--- src/rtl/foc_seq_pkg.sv ---
// Shared constants for the FOC control-loop sequencer: FSM encodings,
// overrun counter width and its saturating increment.
package foc_seq_pkg;

  localparam logic [2:0] ST_IDLE  = 3'd0;
  localparam logic [2:0] ST_START = 3'd1;
  localparam logic [2:0] ST_WAIT  = 3'd2;
  localparam logic [2:0] ST_FLUSH = 3'd3;
  localparam logic [2:0] ST_FAULT = 3'd4;

  localparam int OVR_W = 8;

  function automatic logic [OVR_W-1:0] ovr_inc(input logic [OVR_W-1:0] v);
    return (v == {OVR_W{1'b1}}) ? v : v + {{(OVR_W-1){1'b0}}, 1'b1};
  endfunction

endpackage

--- src/rtl/seq_timeout_ctr.sv ---
// Clear/enable up-counter with a run-time terminal-count compare; shared by the
// stage watchdog and the end-of-loop flush hold.
module seq_timeout_ctr #(
  parameter int W = 9
) (
  input  logic         clk,
  input  logic         rstb,
  input  logic         clr_i,
  input  logic         en_i,
  input  logic [W-1:0] term_i,
  output logic         tc_o
);

  logic [W-1:0] cnt_q;
  logic [W-1:0] cnt_d;

  // clear has priority over count
  always_comb begin
    if (clr_i) begin
      cnt_d = '0;
    end else if (en_i) begin
      cnt_d = cnt_q + W'(1);
    end else begin
      cnt_d = cnt_q;
    end
  end

  // counter register
  always_ff @(posedge clk or negedge rstb) begin
    if (!rstb) begin
      cnt_q <= '0;
    end else begin
      cnt_q <= cnt_d;
    end
  end

  assign tc_o = (cnt_q == term_i);

endmodule

--- src/rtl/foc_seq.sv ---
// FOC control-loop sequencer: accepts a sample, walks the compute stages in order
// with a per-stage watchdog, then soft-resets the datapath before going idle.
module foc_seq
  import foc_seq_pkg::*;
#(
  parameter int NUM_STAGES = 6,
  parameter int TIMEOUT    = 512,
  parameter int RST_CYC    = 1,
  parameter int CNT_W      = 16
) (
  input  logic                          clk,
  input  logic                          rstb,
  input  logic                          valid,
  output logic                          ready,
  output logic                          cap_en,
  output logic [NUM_STAGES-1:0]         stage_start,
  input  logic [NUM_STAGES-1:0]         stage_done,
  output logic                          mod_rstb,
  output logic                          loop_done,
  output logic [CNT_W-1:0]              loop_cycles,
  output logic [OVR_W-1:0]              overrun_cnt,
  output logic                          fault,
  output logic [$clog2(NUM_STAGES)-1:0] fault_stage,
  input  logic                          fault_clr
);

  localparam int IDX_W = $clog2(NUM_STAGES);
  localparam int TMR_W = $clog2(TIMEOUT);

  logic [2:0]            state_q, state_d;
  logic [IDX_W-1:0]      idx_q, idx_d;
  logic [CNT_W-1:0]      cnt_q, cnt_d, cnt_inc_s;
  logic [CNT_W-1:0]      loop_cycles_q, loop_cycles_d;
  logic [OVR_W-1:0]      overrun_q, overrun_d;
  logic [IDX_W-1:0]      fault_stage_q, fault_stage_d;
  logic                  ready_q, ready_d;
  logic                  cap_en_q, cap_en_d;
  logic [NUM_STAGES-1:0] stage_start_q, stage_start_d;
  logic                  mod_rstb_q, mod_rstb_d;
  logic                  loop_done_q, loop_done_d;
  logic                  fault_q, fault_d;

  logic                  accept_s;
  logic                  done_s;
  logic                  tmr_clr_s, tmr_en_s, tmr_tc_s;
  logic [TMR_W-1:0]      tmr_term_s;

  // Watchdog in WAIT; the same counter times the mod_rstb low phase in FLUSH.
  seq_timeout_ctr #(.W(TMR_W)) u_tmr (
    .clk    (clk),
    .rstb   (rstb),
    .clr_i  (tmr_clr_s),
    .en_i   (tmr_en_s),
    .term_i (tmr_term_s),
    .tc_o   (tmr_tc_s)
  );

  assign accept_s  = valid && ready_q;
  assign done_s    = stage_done[idx_q];
  assign cnt_inc_s = (cnt_q == {CNT_W{1'b1}}) ? cnt_q : cnt_q + CNT_W'(1);

  // next-state and next-output logic; outputs are derived from the next state
  always_comb begin
    state_d       = state_q;
    idx_d         = idx_q;
    cnt_d         = cnt_q;
    loop_cycles_d = loop_cycles_q;
    fault_stage_d = fault_stage_q;
    loop_done_d   = 1'b0;
    tmr_clr_s     = 1'b0;
    tmr_en_s      = 1'b0;
    tmr_term_s    = TMR_W'(TIMEOUT - 1);
    overrun_d     = (valid && !ready_q) ? ovr_inc(overrun_q) : overrun_q;

    case (state_q)
      ST_IDLE: begin
        if (accept_s) begin
          state_d = ST_START;
          idx_d   = '0;
          cnt_d   = CNT_W'(1);
        end else begin
          state_d = ST_IDLE;
        end
      end
      ST_START: begin
        cnt_d     = cnt_inc_s;
        tmr_clr_s = 1'b1;
        state_d   = ST_WAIT;
      end
      ST_WAIT: begin
        cnt_d = cnt_inc_s;
        // done is checked first so it beats a same-cycle timeout
        if (done_s) begin
          tmr_clr_s = 1'b1;
          if (idx_q == IDX_W'(NUM_STAGES - 1)) begin
            state_d = ST_FLUSH;
          end else begin
            idx_d   = idx_q + IDX_W'(1);
            state_d = ST_START;
          end
        end else if (tmr_tc_s) begin
          fault_stage_d = idx_q;
          state_d       = ST_FAULT;
        end else begin
          tmr_en_s = 1'b1;
        end
      end
      ST_FLUSH: begin
        cnt_d      = cnt_inc_s;
        tmr_term_s = TMR_W'(RST_CYC - 1);
        if (tmr_tc_s) begin
          loop_cycles_d = cnt_inc_s;
          loop_done_d   = 1'b1;
          state_d       = ST_IDLE;
        end else begin
          tmr_en_s = 1'b1;
        end
      end
      ST_FAULT: begin
        if (fault_clr) begin
          state_d = ST_IDLE;
        end else begin
          state_d = ST_FAULT;
        end
      end
      default: begin
        state_d = ST_IDLE;
      end
    endcase

    ready_d       = (state_d == ST_IDLE);
    cap_en_d      = accept_s;
    mod_rstb_d    = !((state_d == ST_FLUSH) || (state_d == ST_FAULT));
    fault_d       = (state_d == ST_FAULT);
    stage_start_d = (state_d == ST_START) ? ({{(NUM_STAGES-1){1'b0}}, 1'b1} << idx_d)
                                          : '0;
  end

  // state and registered outputs
  always_ff @(posedge clk or negedge rstb) begin
    if (!rstb) begin
      state_q       <= ST_IDLE;
      idx_q         <= '0;
      cnt_q         <= '0;
      loop_cycles_q <= '0;
      overrun_q     <= '0;
      fault_stage_q <= '0;
      ready_q       <= 1'b1;
      cap_en_q      <= 1'b0;
      stage_start_q <= '0;
      mod_rstb_q    <= 1'b1;
      loop_done_q   <= 1'b0;
      fault_q       <= 1'b0;
    end else begin
      state_q       <= state_d;
      idx_q         <= idx_d;
      cnt_q         <= cnt_d;
      loop_cycles_q <= loop_cycles_d;
      overrun_q     <= overrun_d;
      fault_stage_q <= fault_stage_d;
      ready_q       <= ready_d;
      cap_en_q      <= cap_en_d;
      stage_start_q <= stage_start_d;
      mod_rstb_q    <= mod_rstb_d;
      loop_done_q   <= loop_done_d;
      fault_q       <= fault_d;
    end
  end

  assign ready       = ready_q;
  assign cap_en      = cap_en_q;
  assign stage_start = stage_start_q;
  assign mod_rstb    = mod_rstb_q;
  assign loop_done   = loop_done_q;
  assign loop_cycles = loop_cycles_q;
  assign overrun_cnt = overrun_q;
  assign fault       = fault_q;
  assign fault_stage = fault_stage_q;

endmodule
--- config.mk ---
export PLATFORM = ihp-sg13g2
export DESIGN_NAME = foc_seq
export DESIGN_NICKNAME = d
export VERILOG_FILES = /design/src/rtl/foc_seq_pkg.sv /design/src/rtl/seq_timeout_ctr.sv /design/src/rtl/foc_seq.sv
export SDC_FILE = /design/constraint.sdc
export NUM_CORES = 1
export LEC_CHECK = 0
export BUFFER_PORTS_ARGS = -buffer_cell sg13g2_buf_2
export CAP_MARGIN = 0
export CORE_MARGIN = 22
export CORE_UTILIZATION = 35
export DETAILED_ROUTE_END_ITERATION = 12
export GPL_TIMING_DRIVEN = 0
export SETUP_SLACK_MARGIN = 0.02
export SLEW_MARGIN = 25
export SYNTH_ARGS = -nofsm -noshare
export SYNTH_HDL_FRONTEND = slang
export SYNTH_SLANG_ARGS = --single-unit
--- constraint.sdc ---
create_clock -name clk -period 4 [get_ports clk]
set_input_delay 0.6 -clock clk [delete_from_list [all_inputs] [get_ports clk]]
set_output_delay 0.6 -clock clk [all_outputs]
set_load 0.1 [all_outputs]
==> impl_metrics.env, run 1 <==
export IMPL_cts_max_path_buffers=2
export IMPL_hold_viol_final=0
export IMPL_dp_hpwl_microns=9240
export IMPL_dieArea_sq_um=31800
export IMPL_hold_class="flip-flop to flip-flop"
export IMPL_cts_resized=0
export IMPL_crit_fanout=8
export IMPL_worst_slew_pin_slew_ps=420
export IMPL_critPathKind="flip-flop to flip-flop"
export IMPL_failed_checks="max-fanout violations"
export IMPL_fp_coreArea_sq_um=17700
export IMPL_yosys_most_used_dff="dfrbpq_1"
export IMPL_wl_metal2_microns=6280
export IMPL_synth_seq_cells=68
export IMPL_wl_microns=12200
export IMPL_synthCells=380
export IMPL_io_buffers=47
export IMPL_wl_metal3_microns=5600
export IMPL_worstPathRequired_ps=4200
export IMPL_setup_viol=0
export IMPL_synth_seq_area_share_pct=52.8
export IMPL_viasPerCell=6.22
export IMPL_wl_metal4_microns=301
export IMPL_synth_area_leaders="dfrbpq_1 53%, o21ai_1 9.8%, nand2_1 4.0%"
export IMPL_vias=2992
export IMPL_final_setup_worst_slack_ps=1890
export IMPL_die_w_microns=178
export IMPL_synth_top_cell_area_share_pct=52.8
export IMPL_rows=35
export IMPL_tns_ps=0
export IMPL_drive_gt1_share_pct=16.0
export IMPL_critPathLaunchType="flip-flop"
export IMPL_crit_arrival_ps=2310
export IMPL_path_cells="buf_8 > buf_1 > nand3_1 > nor4_2 > and4_1 > and2_1 > buf_8 > buf_8 > buf_1 > o21ai_1 > o21ai_1"
export IMPL_area_growth_pct=16.9
export IMPL_cp_top_family="simple AND/OR/NAND/NOR gates"
export IMPL_route_detailed_drc=0
export IMPL_cpMostUsedCell="buf_8"
export IMPL_total_power_mw=1.65
export IMPL_rsz0062_at_grt="false"
export IMPL_skew_ps=3.37
export IMPL_endpoint_kind="flip-flop"
export IMPL_synth_common_cells="68 x dfrbpq_1, 68 x o21ai_1, 35 x nand2_1"
export IMPL_postCtsHoldBufs=0
export IMPL_ys_types=33
export IMPL_start_util_pct=35.6
export IMPL_max_stage_delay_ps=390
export IMPL_tap_cells=0
export IMPL_drt_iter0_drc=158
export IMPL_crit_slowest_cell="nor4_2"
export IMPL_max_slew_margin_rel_pct=83.2
export IMPL_grt_max_degree=17
export IMPL_htreeDepth=4
export IMPL_cts_tree="built"
export IMPL_vdd_drop_max_uv=3190
export IMPL_path_clk_slew_ps=30
export IMPL_die_height_microns=178
export IMPL_grt_pass1_wl_microns=19500
export IMPL_period_needed_ps=2110
export IMPL_slew_viol_final=0
export IMPL_ios=48
export IMPL_grt_overflow_total=0
export IMPL_netlist_area_sq_um=6310
export IMPL_ys_warn_count=1
export IMPL_p_per_area_nw_per_um2=224
export IMPL_critical_path_buf_inv_count=5
export IMPL_cts_buffers=17
export IMPL_antenna_cells=0
export IMPL_drtPass1Iterations=4
export IMPL_first_global_vias=3092
export IMPL_max_cap_violations=0
export IMPL_clock_latency_ps=330
export IMPL_clock_sinks=68
export IMPL_max_freq_mhz=473
export IMPL_syn_avg_cell_area_sq_um=16.6
export IMPL_period_share_pct=52.8
export IMPL_cts_root_buf="buf_4"
export IMPL_place_gp_congestion=0.488
export IMPL_seqCellArea_sq_um=3330
export IMPL_cts_setup_buffers=0
export IMPL_synthesis_nets=390
export IMPL_drv_fanout=1
export IMPL_leakage_nw=682
export IMPL_nets=481
export IMPL_fill_cells=1096
export IMPL_antenna_found_initial=0
export IMPL_status="complete, but fails checks"
export IMPL_drtAntennaViolNets=0
export IMPL_multiInputGateArea_sq_um=2600
export IMPL_pre_cts_slack_ps=1910
export IMPL_grt_usage_pct=5.41
export IMPL_wire_per_inst_microns=25.3
export IMPL_yosysTopAreaCell="dfrbpq_1"
## final timing paths
path / from / end / slack (ps) / cells after the start
min in group asynchronous: rstb / overrun_cnt[2] / 790 / 3
min: loop_cycles[5] / loop_cycles[5] / 290 / 2
max reg2reg: cnt_q[0] / loop_cycles[6] / 1890 / 11
min reg2reg: loop_cycles[5] / loop_cycles[5] / 290 / 2
max in group asynchronous: rstb / state_q[1] / 2890 / 4
max: cnt_q[0] / loop_cycles[6] / 1890 / 11
## per-stage QoR
step | instance area (sq um) | instances | utilization (%) | hold WS [ps]
2_1_floorplan | 6310 | 380 | - | 273
3_3_place_gp | 6740 | 427 | 38.0 | 275
3_5_place_dp | 6920 | 452 | 39.1 | 283
5_1_grt | 7380 | 481 | 41.6 | 306
6_report | 7380 | 481 | 41.6 | 286
4_1_cts | 7380 | 481 | 41.6 | 291
## kinds of logic after synthesis
kind of cell	Yosys count	share of synthesized area, %
compound gates	105	15.8
xor+xnor	13	2.99
buf+inv	48	6.06
flops	68	52.8
mux	6	1.72
simple gates	140	20.7
## layout by cell type (no fill, tap or decap), drive strengths merged, types with 4 or more instances in the layout
master    n
a21oi    29
and2      8
and3      5
and4      7
buf     106
dfrbpq   68
inv      43
mux2      6
nand2    35
nand2b    8
nand3    11
nand4    10
nor2     26
nor2b     7
nor4      4
o21ai    68
or2       9
or3       4
xnor2    12
## state kept, by name, summed over array words and instances (netlist names), 2 cells and up
name,count
cnt_q,16
fault_stage,3
idx_q,3
loop_cycles,16
overrun_cnt,8
stage_start,6
state_q,2
u_tmr.cnt_q,9
## per-layer routing
metal / track usage, % / vias to the layer above / part of all wire, %
Metal1: - / 1552 / -
Metal2: 13.6 / 1384 / 52
Metal3: 8.61 / 56 / 46
Metal4: 0.0434 / 0 / 2.5
Metal5: 0 / - / 0
## layout make-up
cell class	count	share of cell area, %
inverter	31	2.29
sequential	68	45.1
clock buffer	17	5.31
multi-input combinational	264	35.2
clock inverter	12	0.885
timing repair buffer	72	8.24
buffer	17	2.90
## worst register-to-register path, stage by stage, from the launching register on
cell and delay (ps):
dfrbpq_1 200, buf_8 80, buf_1 140, nand3_1 270, nor4_2 390, and4_1 270
and2_1 120, buf_8 90, buf_8 70, buf_1 180, o21ai_1 110, o21ai_1 50
## power breakdown
group	internal [mW]	switching, mW
registers	0.945	0.0198
logic	0.0387	0.139
clock network	0.310	0.201
total	1.29	0.359
No activity file was read; power rests on OpenSTA's default activity.
==> run 2, diff against run 1 <==
Clock period 4 ns to 2 ns, I/O delays scaled along.
==> run 2 against run 1 <==
Effect of this change: the flow still finishes with violations (max-fanout violations); highest routed layer unchanged; largest power group unchanged; flip-flop and latch count did not move; die area unchanged; register-to-register slack lost 1700 ps; setup slack worse by 1700 ps.
==> impl_metrics.env, run 2 (same netlist as run 1, synthesis figures left out) <==
export IMPL_status="complete, but fails checks"
export IMPL_failed_checks="max-fanout violations"
export IMPL_max_cap_violations=0
export IMPL_crit_arrival_ps=2040
export IMPL_cp_top_family="simple AND/OR/NAND/NOR gates"
export IMPL_hold_class="primary input to flip-flop"
export IMPL_hold_viol_final=0
export IMPL_mostFrequentLayoutCells="68 x o21ai_1, 68 x dfrbpq_1, 49 x buf_2"
export IMPL_fill_cells=1093
export IMPL_vdd_drop_max_uv=6410
export IMPL_nets=484
export IMPL_crit_fanout=8
export IMPL_cts_buffers=17
export IMPL_cts_resized=0
export IMPL_place_gp_congestion=0.488
export IMPL_max_slew_margin_rel_pct=83.2
export IMPL_cts_max_path_buffers=2
export IMPL_p_per_area_nw_per_um2=447
export IMPL_drtPass1Iterations=5
export IMPL_rows=35
export IMPL_multiInputGateArea_sq_um=2600
export IMPL_die_height_microns=178
export IMPL_skew_ps=4.93
export IMPL_critical_path_buf_inv_count=5
export IMPL_drt_iter0_drc=164
export IMPL_dp_hpwl_microns=9240
export IMPL_pre_cts_slack_ps=-93.8
export IMPL_metal2_usage_pct=13.6
export IMPL_fp_coreArea_sq_um=17700
export IMPL_path_cells="buf_8 > buf_1 > nand3_1 > nor4_2 > and4_1 > and2_1 > buf_8 > buf_8 > buf_1 > o21ai_1 > o21ai_1"
export IMPL_grt_util_metal3_pct=8.62
export IMPL_critPathLaunchType="flip-flop"
export IMPL_antenna_found_initial=0
export IMPL_setup_viol=0
export IMPL_worstPathRequired_ps=2200
export IMPL_grt_pass1_wl_microns=19500
export IMPL_cts_root_buf="buf_4"
export IMPL_max_freq_mhz=544
export IMPL_vias=2991
export IMPL_wl_metal4_microns=452
export IMPL_crit_slowest_cell="and4_1"
export IMPL_drv_fanout=1
export IMPL_antenna_cells=0
export IMPL_viasPerCell=6.18
export IMPL_grt_overflow_total=0
export IMPL_rsz0062_at_grt="false"
export IMPL_endpoint_kind="flip-flop"
export IMPL_clock_latency_ps=330
export IMPL_area_growth_pct=17.2
export IMPL_critPathKind="flip-flop to flip-flop"
export IMPL_wl_microns=12200
export IMPL_final_setup_worst_slack_ps=162
export IMPL_route_detailed_drc=0
export IMPL_layout_core_utilization_pct=41.8
export IMPL_clock_sinks=68
export IMPL_dieArea_sq_um=31800
export IMPL_period_share_pct=91.9
export IMPL_worst_slew_pin_slew_ps=422
export IMPL_wl_metal2_microns=6210
export IMPL_drive_gt1_share_pct=15.9
export IMPL_io_buffers=47
export IMPL_slew_viol_final=0
export IMPL_wl_metal3_microns=5580
export IMPL_period_needed_ps=1840
export IMPL_drtAntennaViolNets=0
export IMPL_first_global_vias=3097
export IMPL_start_util_pct=35.6
export IMPL_seqCellArea_sq_um=3330
export IMPL_htreeDepth=4
export IMPL_grt_usage_pct=5.42
export IMPL_grt_max_degree=17
export IMPL_max_stage_delay_ps=230
export IMPL_path_clk_slew_ps=30
export IMPL_leakage_nw=681
export IMPL_ios=48
export IMPL_gr_usage_metal4_pct=0.0868
export IMPL_grt_busiest_layer="Metal2"
export IMPL_die_w_microns=178
export IMPL_cts_tree="built"
export IMPL_cpMostUsedCell="buf_8"
export IMPL_wire_per_inst_microns=25.3
export IMPL_tap_cells=0
run 2: layout make-up:
| type | count | area share, % |
|---|---|---|
| buffer | 17 | 2.89 |
| clock buffer | 17 | 5.30 |
| clock inverter | 12 | 0.883 |
| inverter | 31 | 2.28 |
| multi-input combinational | 264 | 35.1 |
| sequential | 68 | 45.0 |
| timing repair buffer | 75 | 8.51 |
run 2: final timing paths:
path / start / cells past startpoint / slack [ps] / end
setup reg to reg: cnt_q[0] / 11 / 160 / loop_cycles[6]
min in group asynchronous: rstb / 3 / 500 / overrun_cnt[2]
setup / recovery: cnt_q[0] / 11 / 160 / loop_cycles[6]
max in group asynchronous: rstb / 4 / 1190 / state_q[1]
hold / removal: fault_clr / 3 / 180 / fault
hold reg to reg: loop_cycles[5] / 2 / 290 / loop_cycles[5]
run 2: tightest hold or removal path, cell delays in order:
cell and delay [ps]:
buf_2 50, nand3b_1 80, nand2_1 50
run 2: power by group:
part | internal, mW | switching, mW
registers | 1.89 | 0.0397
clock network | 0.621 | 0.403
logic | 0.0774 | 0.278
total | 2.59 | 0.721
run 2: repair_timing:
| item | in CTS | in global routing |
|---|---|---|
| gates cloned | 0 | 0 |
| endpoints found under the setup margin | 16 | 16 |
| hold buffers | 0 | 0 |
| setup buffers | 1 | 2 |
| pin swaps | 1 | 1 |
run 2: through the flow:
stage | instances | instance area [sq um] | hold WS, ps | total power [mW] | TNS (ps)
finish | 484 | 7400 | 177 | 3.31 | 0
floorplan | 380 | 6310 | 273 | 2.21 | 0
CTS | 482 | 7390 | 170 | 3.33 | 0
global placement | 427 | 6740 | 275 | 2.30 | 0
global route | 484 | 7400 | 164 | 3.41 | 0
detailed placement | 452 | 6920 | 283 | 2.31 | -1180
run 2: layer usage:
| metal | part of all wire, % | vias to the layer above |
|---|---|---|
| Metal2 | 51 | 1354 |
| Metal5 | 0 | - |
| Metal4 | 3.7 | 0 |
| Metal1 | - | 1561 |
| Metal3 | 46 | 76 |
==> run 3, diff against run 2 <==
Settings changed: TNS_END_PERCENT set to 20.
Clock period 2 ns to 1.9 ns, I/O delays scaled along.
==> run 3 against run 2 <==
Effect of this change: combinational power increased by 5%; global-route usage about the same; critical path depth decreased by 3; setup slack got worse by 33 ps; final area about the same; total power increased by 5.2%; fmax increased by 3.8%; sequential power increased by 5%; the run still ends with max-fanout violations unresolved; highest routed layer is now Metal5; flip-flop and latch count unchanged; first-iteration DRC count decreased by 9.1%; die area unchanged; clock skew decreased by 1.9 ps.
==> impl_metrics.env, run 3 (same netlist as run 1, synthesis figures left out) <==
export IMPL_drtPass1Iterations=4
export IMPL_die_height_microns=178
export IMPL_endpoint_kind="flip-flop"
export IMPL_vias=3010
export IMPL_worst_slew_pin_slew_ps=432
export IMPL_place_gp_congestion=0.488
export IMPL_crit_arrival_ps=1970
export IMPL_path_clk_slew_ps=30
export IMPL_cts_root_buf="buf_4"
export IMPL_first_global_vias=3104
export IMPL_route_detailed_drc=0
export IMPL_worstPathRequired_ps=2100
export IMPL_die_w_microns=178
export IMPL_hold_slack_ps=166
export IMPL_drive_gt1_share_pct=16.3
export IMPL_skew_ps=3.07
export IMPL_fin_area_sq_um=7400
export IMPL_layout_core_utilization_pct=41.8
export IMPL_max_slew_margin_rel_pct=82.8
export IMPL_antenna_found_initial=0
export IMPL_clock_sinks=68
export IMPL_grt_overflow_total=0
export IMPL_fin_cells=484
export IMPL_vdd_drop_max_uv=6740
export IMPL_wire_per_inst_microns=25.3
export IMPL_leakage_nw=682
export IMPL_p_per_area_nw_per_um2=470
export IMPL_area_growth_pct=17.3
export IMPL_hold_viol_final=0
export IMPL_grt_max_degree=17
export IMPL_dpl_cell_count=452
export IMPL_max_freq_mhz=565
export IMPL_fill_cells=1091
export IMPL_grt_pass1_wl_microns=19600
export IMPL_cts_tree="built"
export IMPL_clock_latency_ps=330
export IMPL_grt_busiest_layer="Metal2"
export IMPL_tap_cells=0
export IMPL_slew_viol_final=0
export IMPL_hp_start="fault_clr"
export IMPL_wl_microns=12300
export IMPL_nets=484
export IMPL_ios=48
export IMPL_grt_util_metal3_pct=8.63
export IMPL_setup_viol=0
export IMPL_metal2_usage_pct=13.6
export IMPL_gr_usage_metal4_pct=0.0868
export IMPL_drtAntennaViolNets=0
export IMPL_dp_hpwl_microns=9240
export IMPL_viasPerCell=6.22
export IMPL_dpl_cell_area_sq_um=6920
export IMPL_crit_fanout=8
export IMPL_rows=35
export IMPL_cts_buffers=17
export IMPL_dieArea_sq_um=31800
export IMPL_fp_coreArea_sq_um=17700
export IMPL_failed_checks="max-fanout violations"
export IMPL_drt_iter0_drc=149
export IMPL_start_util_pct=35.6
export IMPL_total_power_mw=3.48
export IMPL_max_cap_violations=0
export IMPL_reg2reg_from="cnt_q[0]"
export IMPL_htreeDepth=4
export IMPL_critPathKind="flip-flop to flip-flop"
export IMPL_worstSetupStartpoint="cnt_q[0]"
export IMPL_period_needed_ps=1770
export IMPL_cts_max_path_buffers=2
export IMPL_hold_class="primary input to flip-flop"
export IMPL_antenna_cells=0
export IMPL_io_buffers=47
export IMPL_drv_fanout=1
export IMPL_rsz0062_at_grt="true"
export IMPL_grt_usage_pct=5.44
export IMPL_status="complete, but fails checks"
export IMPL_mostFrequentLayoutCells="68 x o21ai_1, 68 x dfrbpq_1, 51 x buf_2"
export IMPL_period_share_pct=93.2
export IMPL_critPathLaunchType="flip-flop"
## run 3: cell types whose count changed in the layout (fill, tap and decap cells not counted)
cell | previous run | this run
buf_2 | 49 | 51
buf_1 | 39 | 37
## run 3: layout make-up
type                    instances  area [sq um]  area share [%]
plain buffers                  17           214            2.89
clock inverters                12          65.3           0.882
repair buffers                 75           633            8.55
inverters                      31           169            2.28
multi-input cells             264          2600            35.1
clock buffers                  17           392            5.29
flip-flops and latches         68          3330            45.0
## run 3: path summary, 6_finish.rpt
path / endpoint / slack (ps) / cells past startpoint
setup / recovery: loop_cycles[11] / 130 / 8
hold / removal: fault / 170 / 3
setup reg to reg: loop_cycles[11] / 130 / 8
hold reg to reg: loop_cycles[5] / 290 / 2
max in group asynchronous: state_q[1] / 1090 / 4
min in group asynchronous: overrun_cnt[2] / 490 / 3
## run 3: per-layer routing
metal | up-vias | wire [microns]
Metal5 | - | 18
Metal4 | 2 | 397
Metal3 | 65 | 5580
Metal2 | 1384 | 6260
Metal1 | 1559 | -
## run 3: worst max-delay path, stage by stage, from the launching register on
cell,delay [ps]
dfrbpq_1,200
buf_8,80
buf_1,140
and4_1,230
nand4_1,340
nor4_1,360
xnor2_1,170
o21ai_1,80
o21ai_1,40
## run 3: what timing repair did
item | 4_1_cts | 5_1_grt
setup buffers | 2 | 1
pin swaps | 2 | 1
endpoints found under the hold margin | 0 | 0
gates resized for setup | 0 | 2
hold buffers | 0 | 0
endpoints found under the setup margin | 16 | 21
## run 3: where the power goes
part | switching [mW] | internal, mW | total (mW)
clock network | 0.421 | 0.653 | 1.07
registers | 0.0418 | 1.99 | 2.03
logic | 0.293 | 0.0815 | 0.374
total | 0.756 | 2.72 | 3.48
## run 3: per-stage QoR
step,setup TNS (ps),worst slack (ps)
2_1_floorplan,0,334
3_3_place_gp,0,239
3_5_place_dp,-2780,-194
4_1_cts,0,75.1
5_1_grt,0,2.22
6_report,0,129
